==> src/rtl/rc_add_sub_unit_pkg.sv <==
// Shared constants for the ripple-carry add/sub datapath.
package rc_add_sub_unit_pkg;
  localparam int unsigned DATA_WIDTH = 32;
  localparam logic OP_ADD = 1'b0;
  localparam logic OP_SUB = 1'b1;
endpackage

==> src/rtl/rc_add_sub_unit_full_adder.sv <==
// One-bit full adder cell; purely combinational, no state.
// Ripple-carry chains cascade these cells, so there is no flow control.
module full_adder (
  input  logic a,
  input  logic b,
  input  logic ci,
  output logic s,
  output logic co
);

  logic p;

  assign p  = a ^ b;
  assign s  = p ^ ci;
  assign co = (a & b) | (ci & p);

endmodule

==> src/rtl/rc_add_sub_unit.sv <==
// 32-bit ripple-carry adder/subtractor. Latency is one cycle, set by the registered Y/CO.
// There is no handshake: the block accepts a new operation every cycle.
module rc_add_sub_unit
  import rc_add_sub_unit_pkg::*;
(
  input  logic                  CLK,
  input  logic                  RST_N,
  input  logic [DATA_WIDTH-1:0] A,
  input  logic [DATA_WIDTH-1:0] B,
  input  logic                  SnA,
  output logic [DATA_WIDTH-1:0] Y,
  output logic                  CO
);

  logic [DATA_WIDTH-1:0] bx;
  logic [DATA_WIDTH-1:0] s;
  logic [DATA_WIDTH:0]   c;
  logic [DATA_WIDTH-1:0] y_d, y_q;
  logic                  co_d, co_q;

  // Subtract is A + ~B + 1: SnA both inverts B and feeds the carry-in.
  assign bx   = B ^ {DATA_WIDTH{SnA == OP_SUB}};
  assign c[0] = (SnA == OP_SUB);

  for (genvar i = 0; i < DATA_WIDTH; i++) begin : g_chain
    full_adder u_fa (
      .a  (A[i]),
      .b  (bx[i]),
      .ci (c[i]),
      .s  (s[i]),
      .co (c[i+1])
    );
  end

  assign y_d  = s;
  assign co_d = c[DATA_WIDTH];

  always_ff @(posedge CLK or negedge RST_N) begin
    if (!RST_N) begin
      y_q  <= '0;
      co_q <= 1'b0;
    end else begin
      y_q  <= y_d;
      co_q <= co_d;
    end
  end

  assign Y  = y_q;
  assign CO = co_q;

endmodule

==> config.mk <==
export PLATFORM = ihp-sg13g2
export DESIGN_NAME = rc_add_sub_unit
export DESIGN_NICKNAME = d
export VERILOG_FILES = /design/src/rtl/rc_add_sub_unit_pkg.sv /design/src/rtl/rc_add_sub_unit_full_adder.sv /design/src/rtl/rc_add_sub_unit.sv
export SDC_FILE = /design/constraint.sdc
export NUM_CORES = 1
export LEC_CHECK = 0
export ABC_AREA = 1
export BUFFER_PORTS_ARGS = -buffer_cell sg13g2_buf_4
export CELL_PAD_IN_SITES_DETAIL_PLACEMENT = 0
export CELL_PAD_IN_SITES_GLOBAL_PLACEMENT = 1
export CORE_MARGIN = 20
export CORE_UTILIZATION = 41
export CTS_CLUSTER_DIAMETER = 150
export DETAILED_ROUTE_END_ITERATION = 16
export PLACE_DENSITY_LB_ADDON = 0.1
export RECOVER_POWER = 25
export SYNTH_ARGS = -nofsm -noshare
export SYNTH_HDL_FRONTEND = slang
export SYNTH_SLANG_ARGS = --single-unit
==> constraint.sdc <==
create_clock -name CLK -period 5.3 [get_ports CLK]
set_clock_uncertainty 0.15 [all_clocks]
set_input_delay 0.265 -clock CLK [delete_from_list [all_inputs] [get_ports CLK]]
set_output_delay 0.265 -clock CLK [all_outputs]
set_load 0.1 [all_outputs]
== Word level (Yosys, flattened, before mapping) ==
Cells that the tools add are included.

* Bits in registers: 33
* Output and inout bits: 33
* Logic and storage cells: 163

* Bitwise operators: 161

{| class="wikitable"
|+ Operators by type and width
! operator !! number
|-
| bitwise AND 1 bit || 64
|-
| bitwise XOR 1 bit || 64
|-
| bitwise OR 1 bit || 32
|-
| bitwise XOR 32 bit || 1
|}

== Depth between registers and ports, before layout ==
Gate-level depths: netlist of run 1.

* Depth after elaboration: 66
* Gate-level depth with buffers: 62
* Depth with buffers taken out: 62

== Hierarchy ==
A second synthesis of run 1 with hierarchy kept.

* Cell total of the unflattened synthesis: 421
* Area total of the unflattened synthesis: 5,107.5 µm²

{| class="wikitable"
|+ By module, submodules not included
! module !! instances !! seq. area each (µm²) !! cells an instance !! area an instance (µm²)
|-
| full_adder || 32 || 0.0 || 11 || 88.9
|-
| rc_add_sub_unit || 1 || 1,616.6 || 69 || 2,262.6
|}

== Worst setup path after synthesis of run 1 ==
OpenSTA, ideal clock, no wires.

* Path type: input to register
* Start: input SnA
* End: register co_q (netlist: CO)
* Data required time: 5.031 ns
* Data arrival time: 3.228 ns
* Path slack: 1.803 ns
* Buffers on the path: 0
* Cell stages on the path: 62
* Path through: xnor2_1 -> nand2_1 -> a21oi_2 -> o21ai_1 -> nand2_1 -> nand2_2 -> nand2_2 -> nand2_2 -> nand2_2 -> nand2_2 -> nand2_2 -> nand2_2 -> nand2_2 -> nand2_2 -> nand2_2 -> nand2_2 -> nand2_2 -> nand2_2 -> [... 26 more ...] -> nand2_2 -> nand2_2 -> nand2_2 -> nand2_2 -> nand2_2 -> nand2_2 -> nand2_2 -> nand2_2 -> nand2_2 -> nand2_2 -> nand2_2 -> nand2_2 -> nand2_2 -> nand2_2 -> nand2_2 -> nand2_2 -> nand2_1 -> nand2_2

* Word-level cells in the longest chain between the ends: 66
* Elaborated cells between the ends (all ways): 129

{| class="wikitable"
|+ RTL lines
! element !! line !! source
|-
| from (decl) || rc_add_sub_unit.sv:10 || <nowiki>input logic SnA,</nowiki>
|-
| bitwise XOR 32 bit || rc_add_sub_unit.sv:22 || <nowiki>assign bx = B ^ {DATA_WIDTH{SnA == OP_SUB}};</nowiki>
|-
| bitwise XOR 1 bit || rc_add_sub_unit_full_adder.sv:13 || <nowiki>assign p = a ^ b;</nowiki>
|-
| bitwise AND 1 bit || rc_add_sub_unit_full_adder.sv:15 || <nowiki>assign co = (a & b) | (ci & p);</nowiki>
|-
| bitwise OR 1 bit || rc_add_sub_unit_full_adder.sv:15 ||
|-
| bitwise AND 1 bit || rc_add_sub_unit_full_adder.sv:15 ||
|-
| bitwise OR 1 bit || rc_add_sub_unit_full_adder.sv:15 ||
|-
| bitwise AND 1 bit || rc_add_sub_unit_full_adder.sv:15 ||
|-
| bitwise OR 1 bit || rc_add_sub_unit_full_adder.sv:15 ||
|-
| [... 51 more ...] || - ||
|-
| bitwise OR 1 bit || rc_add_sub_unit_full_adder.sv:15 ||
|-
| bitwise AND 1 bit || rc_add_sub_unit_full_adder.sv:15 ||
|-
| bitwise OR 1 bit || rc_add_sub_unit_full_adder.sv:15 ||
|-
| bitwise AND 1 bit || rc_add_sub_unit_full_adder.sv:15 ||
|-
| bitwise OR 1 bit || rc_add_sub_unit_full_adder.sv:15 ||
|-
| bitwise AND 1 bit || rc_add_sub_unit_full_adder.sv:15 ||
|-
| bitwise OR 1 bit (*) || rc_add_sub_unit_full_adder.sv:15 ||
|-
| via co_d || rc_add_sub_unit.sv:19 || <nowiki>logic co_d, co_q;</nowiki>
|-
| to (signal assigned) || rc_add_sub_unit.sv:44 || <nowiki>co_q <= co_d;</nowiki>
|-
| to (decl) || rc_add_sub_unit.sv:19 ||
|}

The timed path passes the listed nets; every way through them passes the cells marked *.

== Worst setup path in the final report of run 1 ==
Ends and elaborated chain as after synthesis.

==> results_dict.tcl, run 1 <==
set metrics [dict create \
    status "finished, final reports clean" \
    crit_family "simple AND/OR/NAND/NOR gates" \
    die_area_mm2 0.0190 \
    intPower_w 0.000654 \
    p_comb_frac 0.474 \
    first_pass_iters 4 \
    yosys.area.top_type_share 0.411 \
    core_area_mm2 0.00921 \
    yosysWarnings 1 \
    ys_ff_latch 33 \
    synth_seq_area_share 0.411 \
    die_h_um 138 \
    cts_tree "built" \
    overflow 0 \
    multiInputGateArea_mm2 0.00226 \
    hpwl_um 6660 \
    cts_buffers 9 \
    highest_layer "Metal4" \
    metal2_length_um 4240 \
    htree_levels 3 \
    yosysMostFrequentCell "xor2_1" \
    worst_pin_slew_ns 0.246 \
    crit_top_cell "nand2_2" \
    endpoint_kind "flip-flop" \
    clockPowerShare 0.117 \
    min_path_cells 2 \
    num_vias 1621 \
    start_kind "input port" \
    ctsLongestPathBuffers 2 \
    final_cell_area_mm2 0.00557 \
    post-route-period-util 0.721 \
    drv_slew 0 \
    cts.sinks 33 \
    syn_to_final_growth_pct 41.7 \
    grt_pass1_vias 1760 \
    synth_cell_type_count 13 \
    netlist.top_cell.by_area "dfrbpq_1" \
    die_w_um 138 \
    slowest_delay_ns 0.16 \
    ctsResizeCount 0 \
    wl_per_cell_um 21.5 \
    cap_violations 0 \
    track_usage 0.0567 \
    hold_viol 0 \
    num_antenna_cells 0 \
    place_congestion 0.570 \
    drc 0 \
    clock-root-buffer "buf_4" \
    finalSetupViolCount 0 \
    fin_setup_tns_ns 0 \
    power_frac_seq 0.410 \
    irDropWorstVdd_mv 1.44 \
    antenna_found_initial 0 \
    synth.area.top_cells "dfrbpq_1 (41%), xor2_1 (32%), nand2_2 (16%)" \
    switchingPower_w 0.000430 \
    path_depth 64 \
    p_per_area_mw_per_mm2 195 \
    syn-mean-instance-area_um2 17.0 \
    hold_path.class "in2reg" \
    cts_setup_buffers 0 \
    grt_pass1_wl_um 11600 \
    path_clk_slew_ns 0.04 \
    critPathBufInv 2 \
    crit_required_ns 5.26 \
    holdBufCountCts 0 \
    ant_nets 0 \
    arrival_ns 3.79 \
    seq_area_mm2 0.00162 \
    metal3_wirelength_um 3350 \
    io_buffers 99 \
    syn-num-nets 298 \
    ios 100 \
    min_period_ns 3.82 \
    routed-wl-metal4_um 5 \
    start_util 0.427 \
    drt_iter0_drc 44 \
    taps 0 \
    n_fill_cell 518 \
    power_switching_share 0.397 \
    grt_max_degree 9 \
    drive_gt1_frac 0.462 \
    rsz0062_at_grt "false" \
    rows 25 \
    synth_cells 231 \
    cp_max_fo 5 \
    crit_type "in2reg" \
    synth_common_cells "xor2_1 (88), nand2_2 (56), nand2_1 (35)" \
    nets 415 \
    wirelength_um 7600 \
    fmax_mhz 262 \
    viasPerCell 4.59 \
    syn_area_mm2 0.00393 \
    leakage_nw 268 \
    synth_flop_cell "dfrbpq_1" \
    slew_headroom 0.902 \
    fanout_violations 0 \
    cp_slowest_cell "buf_1" \
    dpl-instance-area_mm2 0.00542 \
]
## layer usage
metal,vias up,track usage
Metal1,966,-
Metal2,653,0.142
Metal3,2,0.0910
Metal4,0,0
Metal5,-,0
## cells by family (layout without fill, tap and decap cells)
family / Yosys count / in the layout / synth area share
compound gates: 3 / 3 / 0.00831
xor+xnor: 92 / 92 / 0.340
buf+inv: 8 / 130 / 0.0129
flops: 33 / 33 / 0.411
simple gates: 95 / 95 / 0.228
## cells in the final DEF, fill, tap and decap left out
master / synthesis / routed
nor2_1: 2 / 2
nand2_2: 56 / 56
nand2_1: 35 / 35
nand2b_1: 1 / 1
nand3_1: 1 / 1
xor2_1: 88 / 88
buf_1: 2 / 12
inv_1: 5 / 12
xnor2_1: 4 / 4
buf_4: 0 / 106
o21ai_1: 2 / 2
dfrbpq_1: 33 / 33
a21oi_2: 1 / 1
## state kept, by name (all words and copies together) (netlist names)
register and flops:
CO 1, Y 32
## power groups by stage
stage | combinational (W) | sequential [W] | clock [W]
2_1_floorplan | 0.000114 | 0.000703 | 0
3_3_place_gp | 0.000518 | 0.000447 | 0
3_5_place_dp | 0.000520 | 0.000447 | 0
4_1_cts | 0.000521 | 0.000445 | 0.000132
5_1_grt | 0.000538 | 0.000447 | 0.000140
6_report | 0.000514 | 0.000444 | 0.000127
## stage by stage
step / utilization / hold slack [ns] / total power [W] / worst slack (ns) / instances
after floorplan: - / 0.188 / 0.000817 / 1.80 / 231
after global placement: 0.588 / 0.263 / 0.000964 / 1.24 / 337
after detailed placement: 0.588 / 0.266 / 0.000968 / 1.19 / 337
after CTS: 0.607 / 0.0297 / 0.00110 / 1.43 / 353
after global routing: 0.605 / 0.0273 / 0.00113 / 1.03 / 353
final: 0.605 / 0.0409 / 0.00108 / 1.48 / 353
## cell type report
type,instances,share of cell area
Multi-Input combinational cell,190,0.406
Sequential cell,33,0.290
Timing Repair Buffer,109,0.268
Clock buffer,9,0.0234
Clock inverter,7,0.00684
Inverter,5,0.00488
## worst paths after layout
check / slack (ns) / start / to
setup / recovery: 1.48 / SnA / CO
hold / removal: 0.04 / A[0] / Y[0]
max in group asynchronous: 4.29 / RST_N / Y[20]
min in group asynchronous: 0.17 / RST_N / CO
Note: power is estimated with default switching activity, not from simulation.
==> run 2: changes to the inputs <==
- CORE_UTILIZATION: 41 -> 35
- clock period: 5.3 -> 3.1 ns (I/O delays scaled with it)
==> results_dict.tcl, run 2 (same netlist as run 1, synthesis figures left out) <==
set metrics [dict create \
    worstHoldStart "A[25]" \
    final_cell_mix "buf_4 (104), xor2_1 (88), buf_1 (78)" \
    worst_pin_slew_ns 0.272 \
    viasPerCell 4.37 \
    die_area_mm2 0.0213 \
    wirelength_um 8440 \
    ant_nets 0 \
    drt_iter0_drc 60 \
    min_period_ns 3.25 \
    slowest_delay_ns 0.12 \
    leakage_nw 334 \
    drc 0 \
    irDropWorstVdd_mv 2.20 \
    timing.hold.ws_ns 0.0231 \
    endpoint_kind "flip-flop" \
    crit_top_cell "nand2_2" \
    cp_slowest_cell "o21ai_1" \
    worst_slack_ns -0.150 \
    fmax_mhz 308 \
    cts_buffers 9 \
    start_kind "input port" \
    p_per_area_mw_per_mm2 309 \
    crit_required_ns 3.05 \
    largest_reg_flops 32 \
    slew_headroom 0.891 \
    status "complete, but fails checks" \
    first_pass_iters 4 \
    die_w_um 146 \
    violations "negative setup slack" \
    power_frac_seq 0.395 \
    intPower_w 0.00116 \
    p_comb_frac 0.487 \
    fin_setup_tns_ns -0.572 \
    cts.sinks 33 \
    nets 487 \
    fanout_violations 0 \
    overflow 0 \
    core_area_mm2 0.0108 \
    hold_viol 0 \
    switchingPower_w 0.000757 \
    ctsLongestPathBuffers 2 \
    final_cell_area_mm2 0.00620 \
    antenna_found_initial 0 \
    ios 100 \
    place_inst 385 \
    hold_path.class "in2reg" \
    grt_max_degree 9 \
    num_vias 1858 \
    dpl-instance-area_mm2 0.00577 \
    start_util 0.365 \
    post-route-period-util 1.05 \
    clock-root-buffer "buf_4" \
    crit_start "SnA" \
    finalSetupViolCount 5 \
    track_usage 0.0557 \
    cap_violations 0 \
    hpwl_um 7060 \
    num_antenna_cells 0 \
    pre_cts_slack_ns -0.463 \
    io_buffers 99 \
    finalNonFillerCells 425 \
    clockPowerShare 0.117 \
    path_clk_slew_ns 0.04 \
    place_congestion 0.522 \
    rsz0062_at_grt "true" \
    syn_to_final_growth_pct 57.7 \
    htree_levels 3 \
    final_common_cell "buf_4" \
    taps 0 \
    cp_max_fo 6 \
    drv_slew 0 \
    cts_tree "built" \
    rows 27 \
    die_h_um 146 \
    wl_per_cell_um 19.9 \
    grt_pass1_wl_um 12700 \
    crit_type "in2reg" \
    drive_gt1_frac 0.388 \
    power_switching_share 0.395 \
    arrival_ns 3.20 \
    grt_pass1_vias 2014 \
]
==> run 2: layer usage <==
| layer | track usage | share of wire | routed length [um] |
|---|---|---|---|
| Metal5 | 0 | 0 | 0 |
| Metal2 | 0.139 | 0.57 | 4790 |
| Metal3 | 0.0897 | 0.42 | 3580 |
| Metal4 | 0 | 0.0079 | 67 |
==> run 2: final cells by class <==
type	count	area (um^2)
Fill cell	613	4580
Inverter	5	27.2
Multi-Input combinational cell	190	2270
Clock inverter	7	38.1
Timing Repair Buffer	181	2120
Sequential cell	33	1620
Clock buffer	9	131
==> run 2: worst max-delay path: cells and delay by family <==
family | cells | cell delay, ns
xor gates and xnor gates | 2 | 0.19
and+or+nand+nor | 43 | 2.01
AOI/OAI and AO/OA | 2 | 0.17
buffers and inverters | 11 | 0.71
==> run 2: final timing paths <==
kind | to | slack [ns] | cells past startpoint
min in group asynchronous | Y[0] | 0.34 | 2
hold / removal | Y[25] | 0.02 | 3
setup / recovery | Y[24] | -0.15 | 58
max in group asynchronous | Y[11] | 1.76 | 5
==> run 2: per-stage QoR <==
stage | utilization | power [W]
after global routing | 0.575 | 0.00201
after CTS | 0.561 | 0.00192
after detailed placement | 0.535 | 0.00169
after global placement | 0.535 | 0.00168
after floorplan | - | 0.00140
final | 0.575 | 0.00192
==> run 2: repair_timing <==
item                                    in CTS  in global routing
gates resized for setup                      3                  2
setup buffers                                1                 18
pin swaps                                    1                  4
gates cloned                                 0                  0
hold buffers                                 4                  1
endpoints found under the setup margin       5                  8
hold endpoints to repair                     4                  1
==> run 2: power groups by stage <==
stage          clock network, W  registers [W]  logic, W
6_report               0.000225       0.000758  0.000935
5_1_grt                0.000257       0.000766  0.000985
4_1_cts                0.000234       0.000760  0.000928
3_5_place_dp                  0       0.000765  0.000921
3_3_place_gp                  0       0.000763  0.000917
2_1_floorplan                 0        0.00120  0.000194
==> run 3: changes to the inputs <==
- CORE_MARGIN: 20 -> default
==> results_dict.tcl, run 3 (same netlist as run 1, synthesis figures left out) <==
set metrics [dict create \
    status "complete, but fails checks" \
    violations "negative setup slack" \
    min_path_cells 3 \
    taps 0 \
    largest_reg_flops 32 \
    start_kind "input port" \
    fanout_violations 0 \
    path_clk_slew_ns 0.04 \
    htree_levels 3 \
    overflow 0 \
    drt_iter0_drc 106 \
    cts.sinks 33 \
    post-route-period-util 1.15 \
    crit_top_cell "buf_1" \
    start_util 0.365 \
    metal3_wirelength_um 3970 \
    drv_slew 0 \
    ant_nets 0 \
    first_pass_iters 4 \
    place_inst 386 \
    pre_cts_slack_ns -0.453 \
    slew_headroom 0.825 \
    final_cell_mix "buf_1 (200), xor2_1 (88), buf_4 (88)" \
    highest_layer "Metal4" \
    finalSetupViolCount 10 \
    hold_end "Y[14]" \
    crit_type "in2reg" \
    worst_slack_ns -0.458 \
    syn_to_final_growth_pct 76.6 \
    crit_required_ns 3.05 \
    die_w_um 141 \
    wl_per_cell_um 20.5 \
    ctsLongestPathBuffers 2 \
    irDropWorstVdd_mv 4.33 \
    hpwl_um 6620 \
    p_per_area_mw_per_mm2 285 \
    min_period_ns 3.56 \
    metal2_length_um 6220 \
    die_area_mm2 0.0199 \
    track_usage 0.0804 \
    viasPerCell 4.40 \
    endpoint_kind "flip-flop" \
    io_buffers 99 \
    arrival_ns 3.51 \
    n_fill_cell 563 \
    nets 599 \
    finalNonFillerCells 537 \
    final_common_cell "buf_1" \
    rows 27 \
    fin_util 0.644 \
    antenna_found_initial 0 \
    cap_violations 0 \
    rsz0062_at_grt "true" \
    leakage_nw 295 \
    wirelength_um 11000 \
    cts_buffers 9 \
    die_h_um 141 \
    hold_viol 0 \
    grt_pass1_vias 2574 \
    cp_slowest_cell "xor2_1" \
    timing.hold.ws_ns 0.0299 \
    num_antenna_cells 0 \
    cp_max_fo 4 \
    routed-wl-metal4_um 808 \
    fmax_mhz 281 \
    clock-root-buffer "buf_4" \
    cts_tree "built" \
    hold_path.class "in2reg" \
    drc 0 \
    grt_max_degree 9 \
    place_congestion 0.510 \
    crit_start "SnA" \
    ios 100 \
    num_vias 2365 \
    slowest_delay_ns 0.16 \
    grt_pass1_wl_um 17200 \
    drive_gt1_frac 0.298 \
    worst_pin_slew_ns 0.439 \
    worstHoldStart "A[14]" \
    core_area_mm2 0.0108 \
]
-- run 3: how the worst max path moves through the flow --
stage                     endpoint  slack (ns)  cells after the start
after global routing         Y[15]       -0.81                     54
after CTS                     Y[2]       -0.15                     52
after detailed placement        CO       -0.45                     63
final                        Y[15]       -0.46                     53
after floorplan                 CO       -0.29                     62
after global placement          CO       -0.37                     63
-- run 3: what timing repair did --
action	in CTS	in global routing
pin swaps	2	7
resized for setup	3	14
setup buffers	129	61
hold endpoints to repair	6	0
hold buffers	4	0
setup endpoints to repair	5	12
-- run 3: area by class of cell --
cell class | instances | area [um^2] | area share
multi-input combinational | 190 | 2280 | 0.329
timing repair buffer | 293 | 2850 | 0.410
inverter | 5 | 27.2 | 0.00392
clock buffer | 9 | 131 | 0.0188
sequential | 33 | 1620 | 0.233
clock inverter | 7 | 38.1 | 0.00549
-- run 3: worst max-delay path: cells and delay by family --
family / cells / cell delay (ns)
buffers and inverters: 26 / 1.82
and+or+nand+nor: 24 / 1.14
xor gates and xnor gates: 3 / 0.38
-- run 3: through the flow --
step                      instance area, um^2  setup TNS (ns)  total power (W)
after global placement                   5790           -1.66          0.00168
after floorplan                          3930          -0.963          0.00140
after CTS                                7000          -0.717          0.00199
final                                    6940           -3.01          0.00198
after global routing                     6940           -6.77          0.00208
after detailed placement                 5790           -2.14          0.00169
-- run 3: per-layer routing --
metal | vias to the layer above | track usage
Metal1 | 1332 | -
Metal5 | - | 0
Metal4 | 0 | 0.0185
Metal3 | 87 | 0.109
Metal2 | 946 | 0.209
-- run 3: report_power, final --
part,switching [W],total [W],internal [W]
Combinational,0.000671,0.000999,0.000328
Sequential,0.0000193,0.000755,0.000736
Clock,0.000111,0.000224,0.000113
Total,0.000802,0.00198,0.00118
